===== config.mk =====
export PLATFORM = asap7
export DESIGN_NAME = custom_fifo_uart_tx
export DESIGN_NICKNAME = d
export VERILOG_FILES = /design/src/rtl/custom_fifo_uart_tx.sv
export SDC_FILE = /design/constraint.sdc
export NUM_CORES = 1
export LEC_CHECK = 0
export ABC_CLOCK_PERIOD_IN_PS = 240
export BUFFER_PORTS_ARGS = -buffer_cell BUFx2_ASAP7_75t_R
export CORE_ASPECT_RATIO = 0.5
export CORE_UTILIZATION = 61
export CORNER = BC
export CTS_BUF_LIST = BUFx8_ASAP7_75t_R
export DETAILED_ROUTE_END_ITERATION = 6
export GPL_TIMING_DRIVEN = 0
export PLACE_DENSITY = 0.92
export SYNTH_ARGS = -nofsm -noshare
export SYNTH_HDL_FRONTEND = slang
export SYNTH_SLANG_ARGS = --single-unit

===== constraint.sdc =====
# times in ps, capacitances in fF
create_clock -name clk -period 240 [get_ports clk]
set_input_delay 48 -clock clk [delete_from_list [all_inputs] [get_ports clk]]
set_output_delay 48 -clock clk [all_outputs]
set_load 0.5 [all_outputs]

===== src/rtl/custom_fifo_uart_tx.sv =====
// Block-to-word serializer in front of the UART transmitter.
// Latches one DEPTH-word block and streams it out word 0 first.
module custom_fifo_uart_tx #(
    parameter int WIDTH = 8,
    parameter int DEPTH = 4,
    parameter int GAP   = 0
) (
    input  logic                   clk,
    input  logic                   arstn,
    input  logic                   valid_i,
    input  logic [DEPTH*WIDTH-1:0] write_data,
    output logic                   ready_o,
    output logic [WIDTH-1:0]       tx_data,
    output logic                   tx_valid,
    input  logic                   tx_ready,
    output logic                   done_o
);

    localparam int IW = (DEPTH > 1) ? $clog2(DEPTH) : 1;
    localparam int GW = (GAP > 0) ? $clog2(GAP + 1) : 1;

    localparam logic [1:0] ST_IDLE = 2'd0;
    localparam logic [1:0] ST_SEND = 2'd1;
    localparam logic [1:0] ST_GAP  = 2'd2;

    logic [1:0]                  state;
    logic [IW-1:0]               idx;
    logic [GW-1:0]               gap_cnt;
    logic [DEPTH-1:0][WIDTH-1:0] blk;
    logic                        last;

    assign ready_o  = (state == ST_IDLE);
    assign tx_valid = (state == ST_SEND);
    assign tx_data  = blk[idx];
    assign last     = (idx == IW'(DEPTH - 1));

    always_ff @(posedge clk or negedge arstn) begin
        if (!arstn) begin
            state   <= ST_IDLE;
            idx     <= '0;
            gap_cnt <= '0;
            blk     <= '0;
            done_o  <= 1'b0;
        end else begin
            done_o <= 1'b0;
            unique case (1'b1)
                state == ST_IDLE: begin
                    if (valid_i) begin
                        blk   <= write_data;
                        idx   <= '0;
                        state <= ST_SEND;
                    end
                end
                state == ST_SEND: begin
                    if (tx_ready) begin
                        if (last) begin
                            idx    <= '0;
                            done_o <= 1'b1;
                            state  <= ST_IDLE;
                        end else begin
                            idx <= idx + 1'b1;
                            // no spacing after the final word
                            if (GAP > 0) begin
                                gap_cnt <= GW'(GAP);
                                state   <= ST_GAP;
                            end
                        end
                    end
                end
                state == ST_GAP: begin
                    gap_cnt <= gap_cnt - 1'b1;
                    if (gap_cnt == GW'(1)) state <= ST_SEND;
                end
                default: state <= ST_IDLE;
            endcase
        end
    end

endmodule

==> parameters.txt, run 1 <==
Parameter                              Value

Setup path
  RR Startpoint ... state[0]$_DFFE_PN0P_
  Start-to-end type of the worst setup path ... reg -> out
  Data required time of the critical path ... between 150 and 200 ps
  R2R setup slack ... 82 ps
  CP Buf/Inv Count ... 3
  Destination of the worst register-to-register timing path ... blk[9]$_DFFE_PN0P_
  Data arrival, critical path ... 185 ps
  Number of cell instances on the worst register-to-register path ... 4
  Total stage count of the critical path ... 6
  Startpoint kind of the worst setup timing path ... register
  Kind of end point of the critical path ... output pin
  Slowest library cell on the worst path ... DFFASRHQNx1
  Most repeated library cell on the critical path ... BUFx12f
  Setup crit start ... idx[0]$_DFFE_PN0P_
  Crit path max-delay family ... flip-flops
  Max FO, Critical Path ... 10
  Longest individual stage delay on the worst path ... between 40 and 50 ps
  Sequence of cells on the critical path ... BUFx12f, BUFx12f, NAND2x2, OA211x2, AO21x2, BUFx2

Routing
  Routed length on M2 ... ~190 µm
  Detailed-route via count ... slightly above 2000
  Length of routed M4 wiring ... 86 µm
  Pre-antenna DRT Iters ... 4
  Routed length on M3 ... around 240 µm
  Routed Wire Length ... around 550 µm
  Number of vias per cell after detailed routing ... ~6.5
  Routed wirelength normalized by instance count ... between 1.5 and 2 µm
  Number of routed nets with antenna violations ... 0
  Drc violations ... 0
  Initial DRC Count ... 63

Hold path
  Type of the worst min-delay path ... in -> reg
  Worst-case hold path end point ... blk[18]$_DFFE_PN0P_
  Source of the worst hold timing path ... write_data[18]
  Hold path depth ... 2

Job
  Max-cap check violation count ... 0

STA
  Slew headroom ... roughly three fifths
  Pins Over Slew Limit ... 0
  Clock Skew ... between 1.5 and 2 ps
  Fin Hold WS ... around 26 ps
  Setup Total Neg Slack ... 0 ps
  Min cycle time layout ... roughly 230 ps
  RSZ-0062 raised after global routing ... false
  Final hold vios ... 0
  Number of setup violations in the final report ... 0
  Period Utilization, post-route ... a little over nine tenths
  Transition time at the pin with the least slew margin ... ~120 ps
  Highest Clock Rate ... about 4.3 GHz

Clocking
  Post-CTS Repair Setup Buffers ... 0
  Clock-pin slew of the registers on the worst-case setup and hold paths ... 12 ps
  Hold buffer count at CTS ... 0
  Clock tree root driver cell ... BUFx8
  Num Clock Sinks ... 36
  Clock Path Buffers ... 2
  Total CTS buffers ... 5
  Depth of the CTS H-tree ... 2
  Resized Gates After CTS ... 0
  Later-pin clock latency in the skew report ... between 30 and 40 ps
  Clock tree from TritonCTS ... done

Synth
  Seq cells post-synth ... 36
  Syn. warnings ... 1
  Synthesized instance count ... 186
  Sequential fraction of the synthesis area ... 50.81%
  Count of different cell masters after synthesis ... 20
  Fraction of the mapped netlist area in simple logic gates ... 17.21%
  Adder-Cell Fraction of Synth Area ... 0%
  Dominant combinational cell family by area after synthesis ... compound AO/OA/AOI/OAI gates
  Xor and xnor area share after synthesis ... 0.5972%
  Avg Synthesized Cell Area ... 0.1444 µm²
  Synthesized area ... around 27 µm²
  Share of the synthesized area in compound gates (AO/OA/AOI/OAI) ... between 20% and 30%

Power and ir drop
  Clock network fraction of design power ... between 15 and 20%
  Switching share of power ... 33.27%
  Power per standard cell area ... around 38000 mW/mm²
  Reported net switching power ... 0.0004323 W
  Internal power ... between 0.0008 and 0.0009 W
  Leakage power ... 16.58 nW
  Worst voltage drop across the vdd grid ... 12.55 mV
  Combinational cell fraction of total power ... between 50% and 60%
  Register share of total power ... approximately a third

Global route
  Number of global-route vias before repair ... 1878
  GRT Residual Overflow ... 0
  First-pass GRT wire length ... 877 µm
  Overall fraction of global-route tracks in use ... under 10%
  Largest net degree at the start of global routing ... 37

Floorplan
  Width of the chip ... 11.38 µm
  Ports placed on the boundary ... 47
  Core ar. ... approximately 43 µm²
  Standard-cell row count ... 17
  DIE AREA ... 76.18 µm²
  Starting density of the core ... between 60% and 70%
  Die Height ... ~6.7 µm

Placement
  Routability congestion estimate from global placement ... 0.5890
  Port bufs ... 46
  Detailed placement HPWL ... between 400 and 500 µm

Layout
  Number of inserted diodes ... 0
  Fraction of layout instances using a drive strength above 1 ... a little over a third
  # nets final ... 310
  Area growth, synth to finish ... 26.44%
  Commonest cells after routing, fill and taps aside ... 52 x BUFx2, 36 x DFFASRHQNx1, 36 x TIEHIx1
  Total of fill cells in the finished design ... 209
  Most common cell after layout, fill and taps aside ... BUFx2
  Register area ... between 10 and 15 µm²
  Multi-input gate area in the final layout ... roughly 11 µm²

Outcome
  Outcome ... completed
synthesized netlist by cell type, drive strengths merged:
cell | count | share of area [%]
NAND2 | 25 | 8.4
OR4 | 1 | 0.38
OAI21 | 2 | 0.87
OA211 | 8 | 3.5
AND3 | 16 | 5.2
XOR2 | 1 | 0.60
TIEHI | 1 | 0.16
DFFASRHQN | 36 | 51
BUF | 14 | 5.5
NOR2 | 8 | 2.6
AO21 | 32 | 10
AOI22 | 1 | 0.54
INV | 21 | 3.5
OA21 | 18 | 6.8
OR3 | 2 | 0.65
logic make-up (layout without fill, tap and decap cells):
| logic type | count (synthesis) | count (layout) |
|---|---|---|
| flops | 36 | 36 |
| compound gates | 61 | 61 |
| buf+inv | 35 | 88 |
| other cells | 1 | 36 |
| xor+xnor | 1 | 1 |
| simple gates | 52 | 52 |
flip-flops by register name, indices dropped and copies added, names as in the netlist:
name,count
blk,32
idx,2
done_o,1
state,1
area by class of cell:
| cell class | count | area share, % |
|---|---|---|
| Tap cell | 34 | 2.920 |
| Multi-Input combinational cell | 114 | 31.64 |
| Timing Repair Buffer | 46 | 9.875 |
| Inverter | 21 | 2.748 |
| Buffer | 14 | 4.380 |
| Sequential cell | 36 | 40.19 |
| Clock buffer | 7 | 3.607 |
| Tie cell | 36 | 4.637 |
how the worst max path moves through the flow:
stage / to / slack [ps]
after floorplan: tx_data[6] / 67
after global placement: tx_data[6] / 49
after detailed placement: tx_data[6] / 49
after CTS: tx_data[6] / 11
after global routing: tx_data[6] / 7
final: tx_data[6] / 7
power groups by stage:
stage | registers, W | clock network (W) | logic [W]
2_1_floorplan | 0.000439 | 0 | 0.000516
3_3_place_gp | 0.000445 | 0 | 0.000637
3_5_place_dp | 0.000447 | 0 | 0.000643
4_1_cts | 0.000443 | 0.000205 | 0.000649
5_1_grt | 0.000447 | 0.000212 | 0.000677
6_report | 0.000442 | 0.000204 | 0.000653
layer usage:
layer  global-route usage, %  vias up  share of wire (%)
M7                         0        -                  0
M4                     3.362       42                 16
M1                         -      750                  -
M5                     3.088        0                6.0
M3                     16.89      210                 44
M6                         0        0                  0
M2                     22.73     1015                 34
metrics by stage:
stage / power [W] / instances / setup WS [ps] / cell area [µm²] / util (%)
after floorplan: 0.0009551 / 221 / 67.21 / 28.39 / -
after global placement: 0.001082 / 301 / 49.27 / 32.73 / 76.33
after detailed placement: 0.001090 / 301 / 49.15 / 32.73 / 76.33
after CTS: 0.001296 / 308 / 10.56 / 33.96 / 79.19
after global routing: 0.001335 / 308 / 6.622 / 33.96 / 79.19
final: 0.001299 / 308 / 7.335 / 33.96 / 79.19
(Power assumes the default switching activity.)
==> run 2, diff against run 1 <==
--- a/config.mk
+++ b/config.mk
@@ -7,8 +7,10 @@
 export LEC_CHECK = 0
 export ABC_CLOCK_PERIOD_IN_PS = 240
 export BUFFER_PORTS_ARGS = -buffer_cell BUFx2_ASAP7_75t_R
+export CELL_PAD_IN_SITES_DETAIL_PLACEMENT = 1
+export CELL_PAD_IN_SITES_GLOBAL_PLACEMENT = 2
 export CORE_ASPECT_RATIO = 0.5
-export CORE_UTILIZATION = 61
+export CORE_UTILIZATION = 40
 export CORNER = BC
 export CTS_BUF_LIST = BUFx8_ASAP7_75t_R
 export DETAILED_ROUTE_END_ITERATION = 6
==> run 2 against run 1 <==
Compared with the run above:
- die area grew 39%
- sequential cell count is the same
- register-to-register slack is essentially flat
==> parameters.txt, run 2 (synthesis results as in run 1) <==
Parameter                              Value

STA
  Slew headroom ... 62.00% (+0.28 points)
  Highest Clock Rate ... 4.320 GHz (+0.52%)
  Min cycle time layout ... 231.5 ps (-1.205 ps)
  Number of setup violations in the final report ... 0 (unchanged)
  Setup Total Neg Slack ... 0 ps (unchanged)
  Pins Over Slew Limit ... 0 (unchanged)
  Period Utilization, post-route ... 96.44% (-0.50 points)
  Transition time at the pin with the least slew margin ... 121.6 ps (-0.8870 ps)
  RSZ-0062 raised after global routing ... false
  Clock Skew ... 1.130 ps (-0.7988 ps)
  Final hold vios ... 0 (unchanged)

Global route
  M3 usage ... 13.14% (-3.7 points)
  Largest net degree at the start of global routing ... 37 (unchanged)
  Number of global-route vias before repair ... 2010 (+7.0%)
  First-pass GRT wire length ... 936 µm (+6.7%)
  Routing usage on M4 ... 2.409% (-0.95 points)
  M2 track demand over resource in global routing ... 17.50% (-5.2 points)
  Overall fraction of global-route tracks in use ... 7.222% (-2.1 points)
  Busiest layer in global routing ... M2
  GRT Residual Overflow ... 0 (unchanged)

Setup path
  Startpoint kind of the worst setup timing path ... register
  Kind of end point of the critical path ... output pin
  Start-to-end type of the worst setup path ... reg -> out
  Data required time of the critical path ... 192 ps (about the same)
  R2R setup slack ... 83 ps (about the same)
  Max FO, Critical Path ... 10 (unchanged)
  Data arrival, critical path ... 183 ps (about the same)

Power and ir drop
  Reported net switching power ... 0.0004355 W (+0.75%)
  Switching share of power ... 34.35% (+1.1 points)
  Worst voltage drop across the vdd grid ... 8.510 mV (-32%)
  Register share of total power ... 34.9% (+0.8 points)
  Internal power ... 0.0008322 W (-4.0%)
  Clock network fraction of design power ... 13.6% (-2.1 points)
  Combinational cell fraction of total power ... 51.5% (+1.3 points)
  Power per standard cell area ... 37350 mW/mm² (-2.4%)
  Leakage power ... 16.33 nW (-1.5%)

Clocking
  Total CTS buffers ... 5 (unchanged)
  Clock Path Buffers ... 2 (unchanged)
  Post-CTS Repair Setup Buffers ... 0 (unchanged)
  Depth of the CTS H-tree ... 2 (unchanged)
  Clock tree from TritonCTS ... done
  Num Clock Sinks ... 36 (unchanged)
  Later-pin clock latency in the skew report ... 35 ps (about the same)
  Hold buffer count at CTS ... 0 (unchanged)
  Clock-pin slew of the registers on the worst-case setup and hold paths ... 11 ps (about the same)
  Resized Gates After CTS ... 0 (unchanged)
  Clock tree root driver cell ... BUFx8

Routing
  Number of vias per cell after detailed routing ... 6.285 (-4.0%)
  Number of routed nets with antenna violations ... 0 (unchanged)
  Detailed-route via count ... 1986 (-1.5%)
  Routed Wire Length ... 598 µm (+9.5%)
  Routed wirelength normalized by instance count ... 1.892 µm (+6.8%)
  Initial DRC Count ... 37 (-41%)
  Pre-antenna DRT Iters ... 3 (-1)
  Drc violations ... 0 (unchanged)

Floorplan
  Standard-cell row count ... 21 (+4)
  Starting density of the core ... 40.99% (-22 points)
  DIE AREA ... 105.9 µm² (+39%)
  Die Height ... 7.794 µm (+16%)
  Width of the chip ... 13.59 µm (+19%)
  Ports placed on the boundary ... 47 (unchanged)
  Core ar. ... 65.52 µm² (+53%)

Layout
  # nets final ... 310 (unchanged)
  Flip-flop count of the largest register, all copies and words added ... 32 (unchanged)
  Area growth, synth to finish ... 26.39% (about the same)
  Registers with the most flip-flops ... blk x32, idx x2
  Most common cell after layout, fill and taps aside ... BUFx2
  Commonest cells after routing, fill and taps aside ... 52 x BUFx2, 36 x DFFASRHQNx1, 36 x TIEHIx1
  Fraction of layout instances using a drive strength above 1 ... 35.04% (-0.36 points)
  Register with the most flip-flops ... blk
  Number of non-filler instances in the completed layout ... 316 (+2.6%)
  Number of inserted diodes ... 0 (unchanged)

Placement
  Detailed placement HPWL ... 461.7 µm (+14%)
  Routability congestion estimate from global placement ... 0.5320 (-9.7%)
  Port bufs ... 46 (unchanged)
  Number of cells after detailed placement ... 309 (+2.7%)

Job
  Max-cap check violation count ... 0 (unchanged)

Hold path
  Type of the worst min-delay path ... in -> reg

Outcome
  Outcome ... completed
## run 2: cell count changes in the layout (fill, tap and decap cells not counted)
cell and change:
INVx2 +1, INVx1 +1, BUFx8 -2
## run 2: final cells by class
class	instances	area, µm²
plain buffers	14	1.487
clock buffers	5	0.8748
clock inverters	2	0.1021
flip-flops and latches	36	13.65
tie cells	36	1.575
multi-input cells	114	10.75
fillers	478	31.58
inverters	21	0.9331
well taps	42	1.225
repair buffers	46	3.353
## run 2: final timing paths
| check | startpoint | endpoint | depth (start not counted) |
|---|---|---|---|
| max | idx[0]$_DFFE_PN0P_ | tx_data[6] | 6 |
| min | write_data[14] | blk[14]$_DFFE_PN0P_ | 2 |
| max reg2reg | state[0]$_DFFE_PN0P_ | blk[11]$_DFFE_PN0P_ | 4 |
| min reg2reg | blk[27]$_DFFE_PN0P_ | blk[27]$_DFFE_PN0P_ | 2 |
| max in group asynchronous | arstn | blk[8]$_DFFE_PN0P_ | 1 |
| min in group asynchronous | arstn | blk[25]$_DFFE_PN0P_ | 1 |
## run 2: critical path: stages, from the launching register on
cell and delay (ps):
DFFASRHQNx1 47, BUFx12f 18, BUFx12f 17, NAND2x2 5, OA211x2 25, AO21x2 18, BUFx2 13
## run 2: power groups by stage
| stage | Sequential [W] | Clock (W) | Combinational (W) |
|---|---|---|---|
| 2_1_floorplan | 0.000439 | 0 | 0.000516 |
| 3_3_place_gp | 0.000446 | 0 | 0.000647 |
| 3_5_place_dp | 0.000449 | 0 | 0.000653 |
| 4_1_cts | 0.000444 | 0.000174 | 0.000656 |
| 5_1_grt | 0.000449 | 0.000182 | 0.000682 |
| 6_report | 0.000443 | 0.000172 | 0.000653 |
## run 2: through the flow
stage / setup WS, ps / instance area (µm²) / utilization (%) / power [W] / hold slack, ps
after CTS: 8.527 / 33.94 / 51.80 / 0.001273 / 25.87
after global placement: 47.81 / 32.97 / 50.31 / 0.001093 / 47.54
after detailed placement: 47.03 / 32.97 / 50.31 / 0.001102 / 47.82
after global routing: 3.277 / 33.94 / 51.80 / 0.001312 / 24.50
final: 8.540 / 33.94 / 51.80 / 0.001268 / 25.99
after floorplan: 67.21 / 28.39 / - / 0.0009551 / 31.10
## run 2: layer usage
metal	up-vias	wire length [µm]
M1	750	-
M5	0	29
M7	-	0
M6	0	0
M2	1079	255
M3	121	263
M4	36	50
==> run 3, diff against run 2 <==
--- a/config.mk
+++ b/config.mk
@@ -10,12 +10,12 @@
 export CELL_PAD_IN_SITES_DETAIL_PLACEMENT = 1
 export CELL_PAD_IN_SITES_GLOBAL_PLACEMENT = 2
 export CORE_ASPECT_RATIO = 0.5
-export CORE_UTILIZATION = 40
+export CORE_UTILIZATION = 38
 export CORNER = BC
-export CTS_BUF_LIST = BUFx8_ASAP7_75t_R
 export DETAILED_ROUTE_END_ITERATION = 6
+export GPL_ROUTABILITY_DRIVEN = 0
 export GPL_TIMING_DRIVEN = 0
-export PLACE_DENSITY = 0.92
+export PLACE_DENSITY = 0.88
 export SYNTH_ARGS = -nofsm -noshare
 export SYNTH_HDL_FRONTEND = slang
 export SYNTH_SLANG_ARGS = --single-unit
==> run 3 against run 2 <==
Compared with the run above:
- die area rose by 4.2%
- critical path depth did not move
- cell count rose by 0.63%
- total power fell by 0.15%
- largest cell class unchanged
- largest power group unchanged
==> parameters.txt, run 3 (synthesis results as in run 1) <==
Parameter                              Value

Setup path
  Data arrival, critical path ... 190 ps (+7 ps)
  Longest individual stage delay on the worst path ... 43 ps (-4 ps)
  R2R setup slack ... 82 ps (about the same)
  Destination of the worst register-to-register timing path ... blk[23]$_DFFE_PN0P_
  CP Buf/Inv Count ... 3 (unchanged)
  RR Startpoint ... state[0]$_DFFE_PN0P_
  Slowest library cell on the worst path ... DFFASRHQNx1
  Startpoint kind of the worst setup timing path ... register
  Sequence of cells on the critical path ... BUFx12, BUFx12f, NAND2x2, OA211x2, AO21x2, BUFx2
  Crit path max-delay family ... buffers and inverters
  Max FO, Critical Path ... 11 (+1)
  Data required time of the critical path ... 192 ps (about the same)
  Start-to-end type of the worst setup path ... reg -> out
  Number of cell instances on the worst register-to-register path ... 4 (unchanged)
  Kind of end point of the critical path ... output pin

Layout
  Fraction of layout instances using a drive strength above 1 ... 35.87% (+0.83 points)
  Register area ... 13.65 µm² (unchanged)
  Flip-flop count of the largest register, all copies and words added ... 32 (unchanged)
  Multi-input gate area in the final layout ... 10.75 µm² (unchanged)
  Area growth, synth to finish ... 26.55%
  Total of fill cells in the finished design ... 477 (-0.21%)
  Registers with the most flip-flops ... blk x32, idx x2
  Register with the most flip-flops ... blk
  Commonest cells after routing, fill and taps aside ... 52 x BUFx2, 36 x DFFASRHQNx1, 36 x TIEHIx1
  # nets final ... 311 (+0.32%)
  Number of inserted diodes ... 0 (unchanged)
  Most common cell after layout, fill and taps aside ... BUFx2
  Design Area, Final ... 33.99 µm² (+0.13%)

Routing
  Detailed-route via count ... 2013 (+1.4%)
  Initial DRC Count ... 63 (+70%)
  Number of routed nets with antenna violations ... 0 (unchanged)
  Routed wirelength normalized by instance count ... 1.899 µm (+0.37%)
  Length of routed M4 wiring ... 56 µm (+12%)
  Number of vias per cell after detailed routing ... 6.330 (+0.72%)
  Routed length on M3 ... 263 µm (unchanged)
  Drc violations ... 0 (unchanged)
  Routed Wire Length ... 604 µm (+1.0%)
  Routed length on M2 ... 252 µm (-1.2%)
  Pre-antenna DRT Iters ... 2 (-1)

STA
  RSZ-0062 raised after global routing ... true
  Slew headroom ... 62.71% (+0.72 points)
  Period Utilization, post-route ... 99.30% (+2.9 points)
  Clock Skew ... 2.006 ps (+0.8759 ps)
  Min cycle time layout ... 238.3 ps (+6.870 ps)
  Number of setup violations in the final report ... 0 (unchanged)
  Highest Clock Rate ... 4.196 GHz (-2.9%)
  Final hold vios ... 0 (unchanged)
  Pins Over Slew Limit ... 0 (unchanged)
  Transition time at the pin with the least slew margin ... 119.3 ps (-2.290 ps)
  Post-layout worst setup margin ... 1.670 ps (-6.870 ps)

Floorplan
  Starting density of the core ... 40.05% (-0.94 points)
  Width of the chip ... 13.89 µm (+2.2%)
  DIE AREA ... 110.3 µm² (+4.2%)
  Standard-cell row count ... 21 (unchanged)
  Die Height ... 7.945 µm (+1.9%)
  Core ar. ... 67.05 µm² (+2.3%)
  Ports placed on the boundary ... 47 (unchanged)

Hold path
  Hold path depth ... 2 (unchanged)
  Worst-case hold path end point ... blk[22]$_DFFE_PN0P_
  Source of the worst hold timing path ... write_data[22]
  Type of the worst min-delay path ... in -> reg

Clocking
  Depth of the CTS H-tree ... 2 (unchanged)
  Clock Path Buffers ... 2 (unchanged)
  Clock tree from TritonCTS ... done
  Clock tree root driver cell ... BUFx4
  Total CTS buffers ... 5 (unchanged)
  Post-CTS Repair Setup Buffers ... 0 (unchanged)
  Later-pin clock latency in the skew report ... 41 ps (+6 ps)
  Num Clock Sinks ... 36 (unchanged)
  Clock-pin slew of the registers on the worst-case setup and hold paths ... 17 ps (+5 ps)

Power and ir drop
  Worst voltage drop across the vdd grid ... 8.070 mV (-5.2%)
  Leakage power ... 16.31 nW (about the same)
  Power per standard cell area ... 37250 mW/mm² (-0.28%)

Global route
  First-pass GRT wire length ... 964 µm (+3.0%)
  Overall fraction of global-route tracks in use ... 7.169% (-0.053 points)
  Number of global-route vias before repair ... 1998 (-0.60%)
  Largest net degree at the start of global routing ... 37 (unchanged)
  GRT Residual Overflow ... 0 (unchanged)

Placement
  Placement Setup Slack ... 47.06 ps (+0.03320 ps)
  Area of placed instances ... 32.97 µm² (unchanged)
  Port bufs ... 46 (unchanged)
  Detailed placement HPWL ... 465.2 µm (+0.76%)

Job
  Max-cap check violation count ... 0 (unchanged)

Outcome
  Outcome ... completed
==> run 3: layout make-up <==
type	instances	share of cell area, %
clock inverters	1	0.2145
plain buffers	14	4.290
flip-flops and latches	36	40.15
well taps	42	3.604
tie cells	36	4.633
multi-input cells	114	31.62
clock buffers	7	2.531
repair buffers	47	10.21
inverters	21	2.746
==> run 3: how the worst max path moves through the flow <==
stage	startpoint	to	slack (ps)	cells past startpoint
floorplan	idx[0]$_DFFE_PN0P_	tx_data[6]	67	5
global placement	idx[0]$_DFFE_PN0P_	tx_data[6]	48	6
detailed placement	idx[0]$_DFFE_PN0P_	tx_data[6]	47	6
CTS	idx[0]$_DFFE_PN0P_	tx_data[6]	0.9	6
global route	idx[0]$_DFFE_PN0P_	tx_data[6]	-4	6
finish	idx[0]$_DFFE_PN0P_	tx_data[6]	2	6
==> run 3: routing by layer <==
| layer | up-vias | part of all wire (%) | track usage (%) |
|---|---|---|---|
| M5 | 0 | 5.1 | 2.660 |
| M7 | - | 0 | 0 |
| M1 | 753 | - | - |
| M3 | 136 | 44 | 13.09 |
| M2 | 1089 | 42 | 17.27 |
| M4 | 35 | 9.3 | 2.246 |
| M6 | 0 | 0 | 0 |
==> run 3: power breakdown <==
part	switching (W)	total (W)	internal [W]	leakage, nW
clock	0.0000761	0.000165	0.0000893	0.734
combinational	0.000297	0.000660	0.000363	11.3
sequential	0.0000653	0.000441	0.000376	4.26
==> run 3: timing repair <==
item | CTS | global route
hold buffers | 0 | 0
gates resized for setup | 0 | 2
setup endpoints to repair | 0 | 4
==> run 3: through the flow <==
step	total power [W]	util [%]	setup TNS, ps	std cells	hold slack (ps)
finish	0.001266	50.68	0	318	19.28
global route	0.001312	50.68	-4.800	318	17.00
CTS	0.001266	50.55	0	317	18.62
detailed placement	0.001103	49.16	0	309	47.69
global placement	0.001095	49.16	0	309	47.43
floorplan	0.0009551	-	0	221	31.10
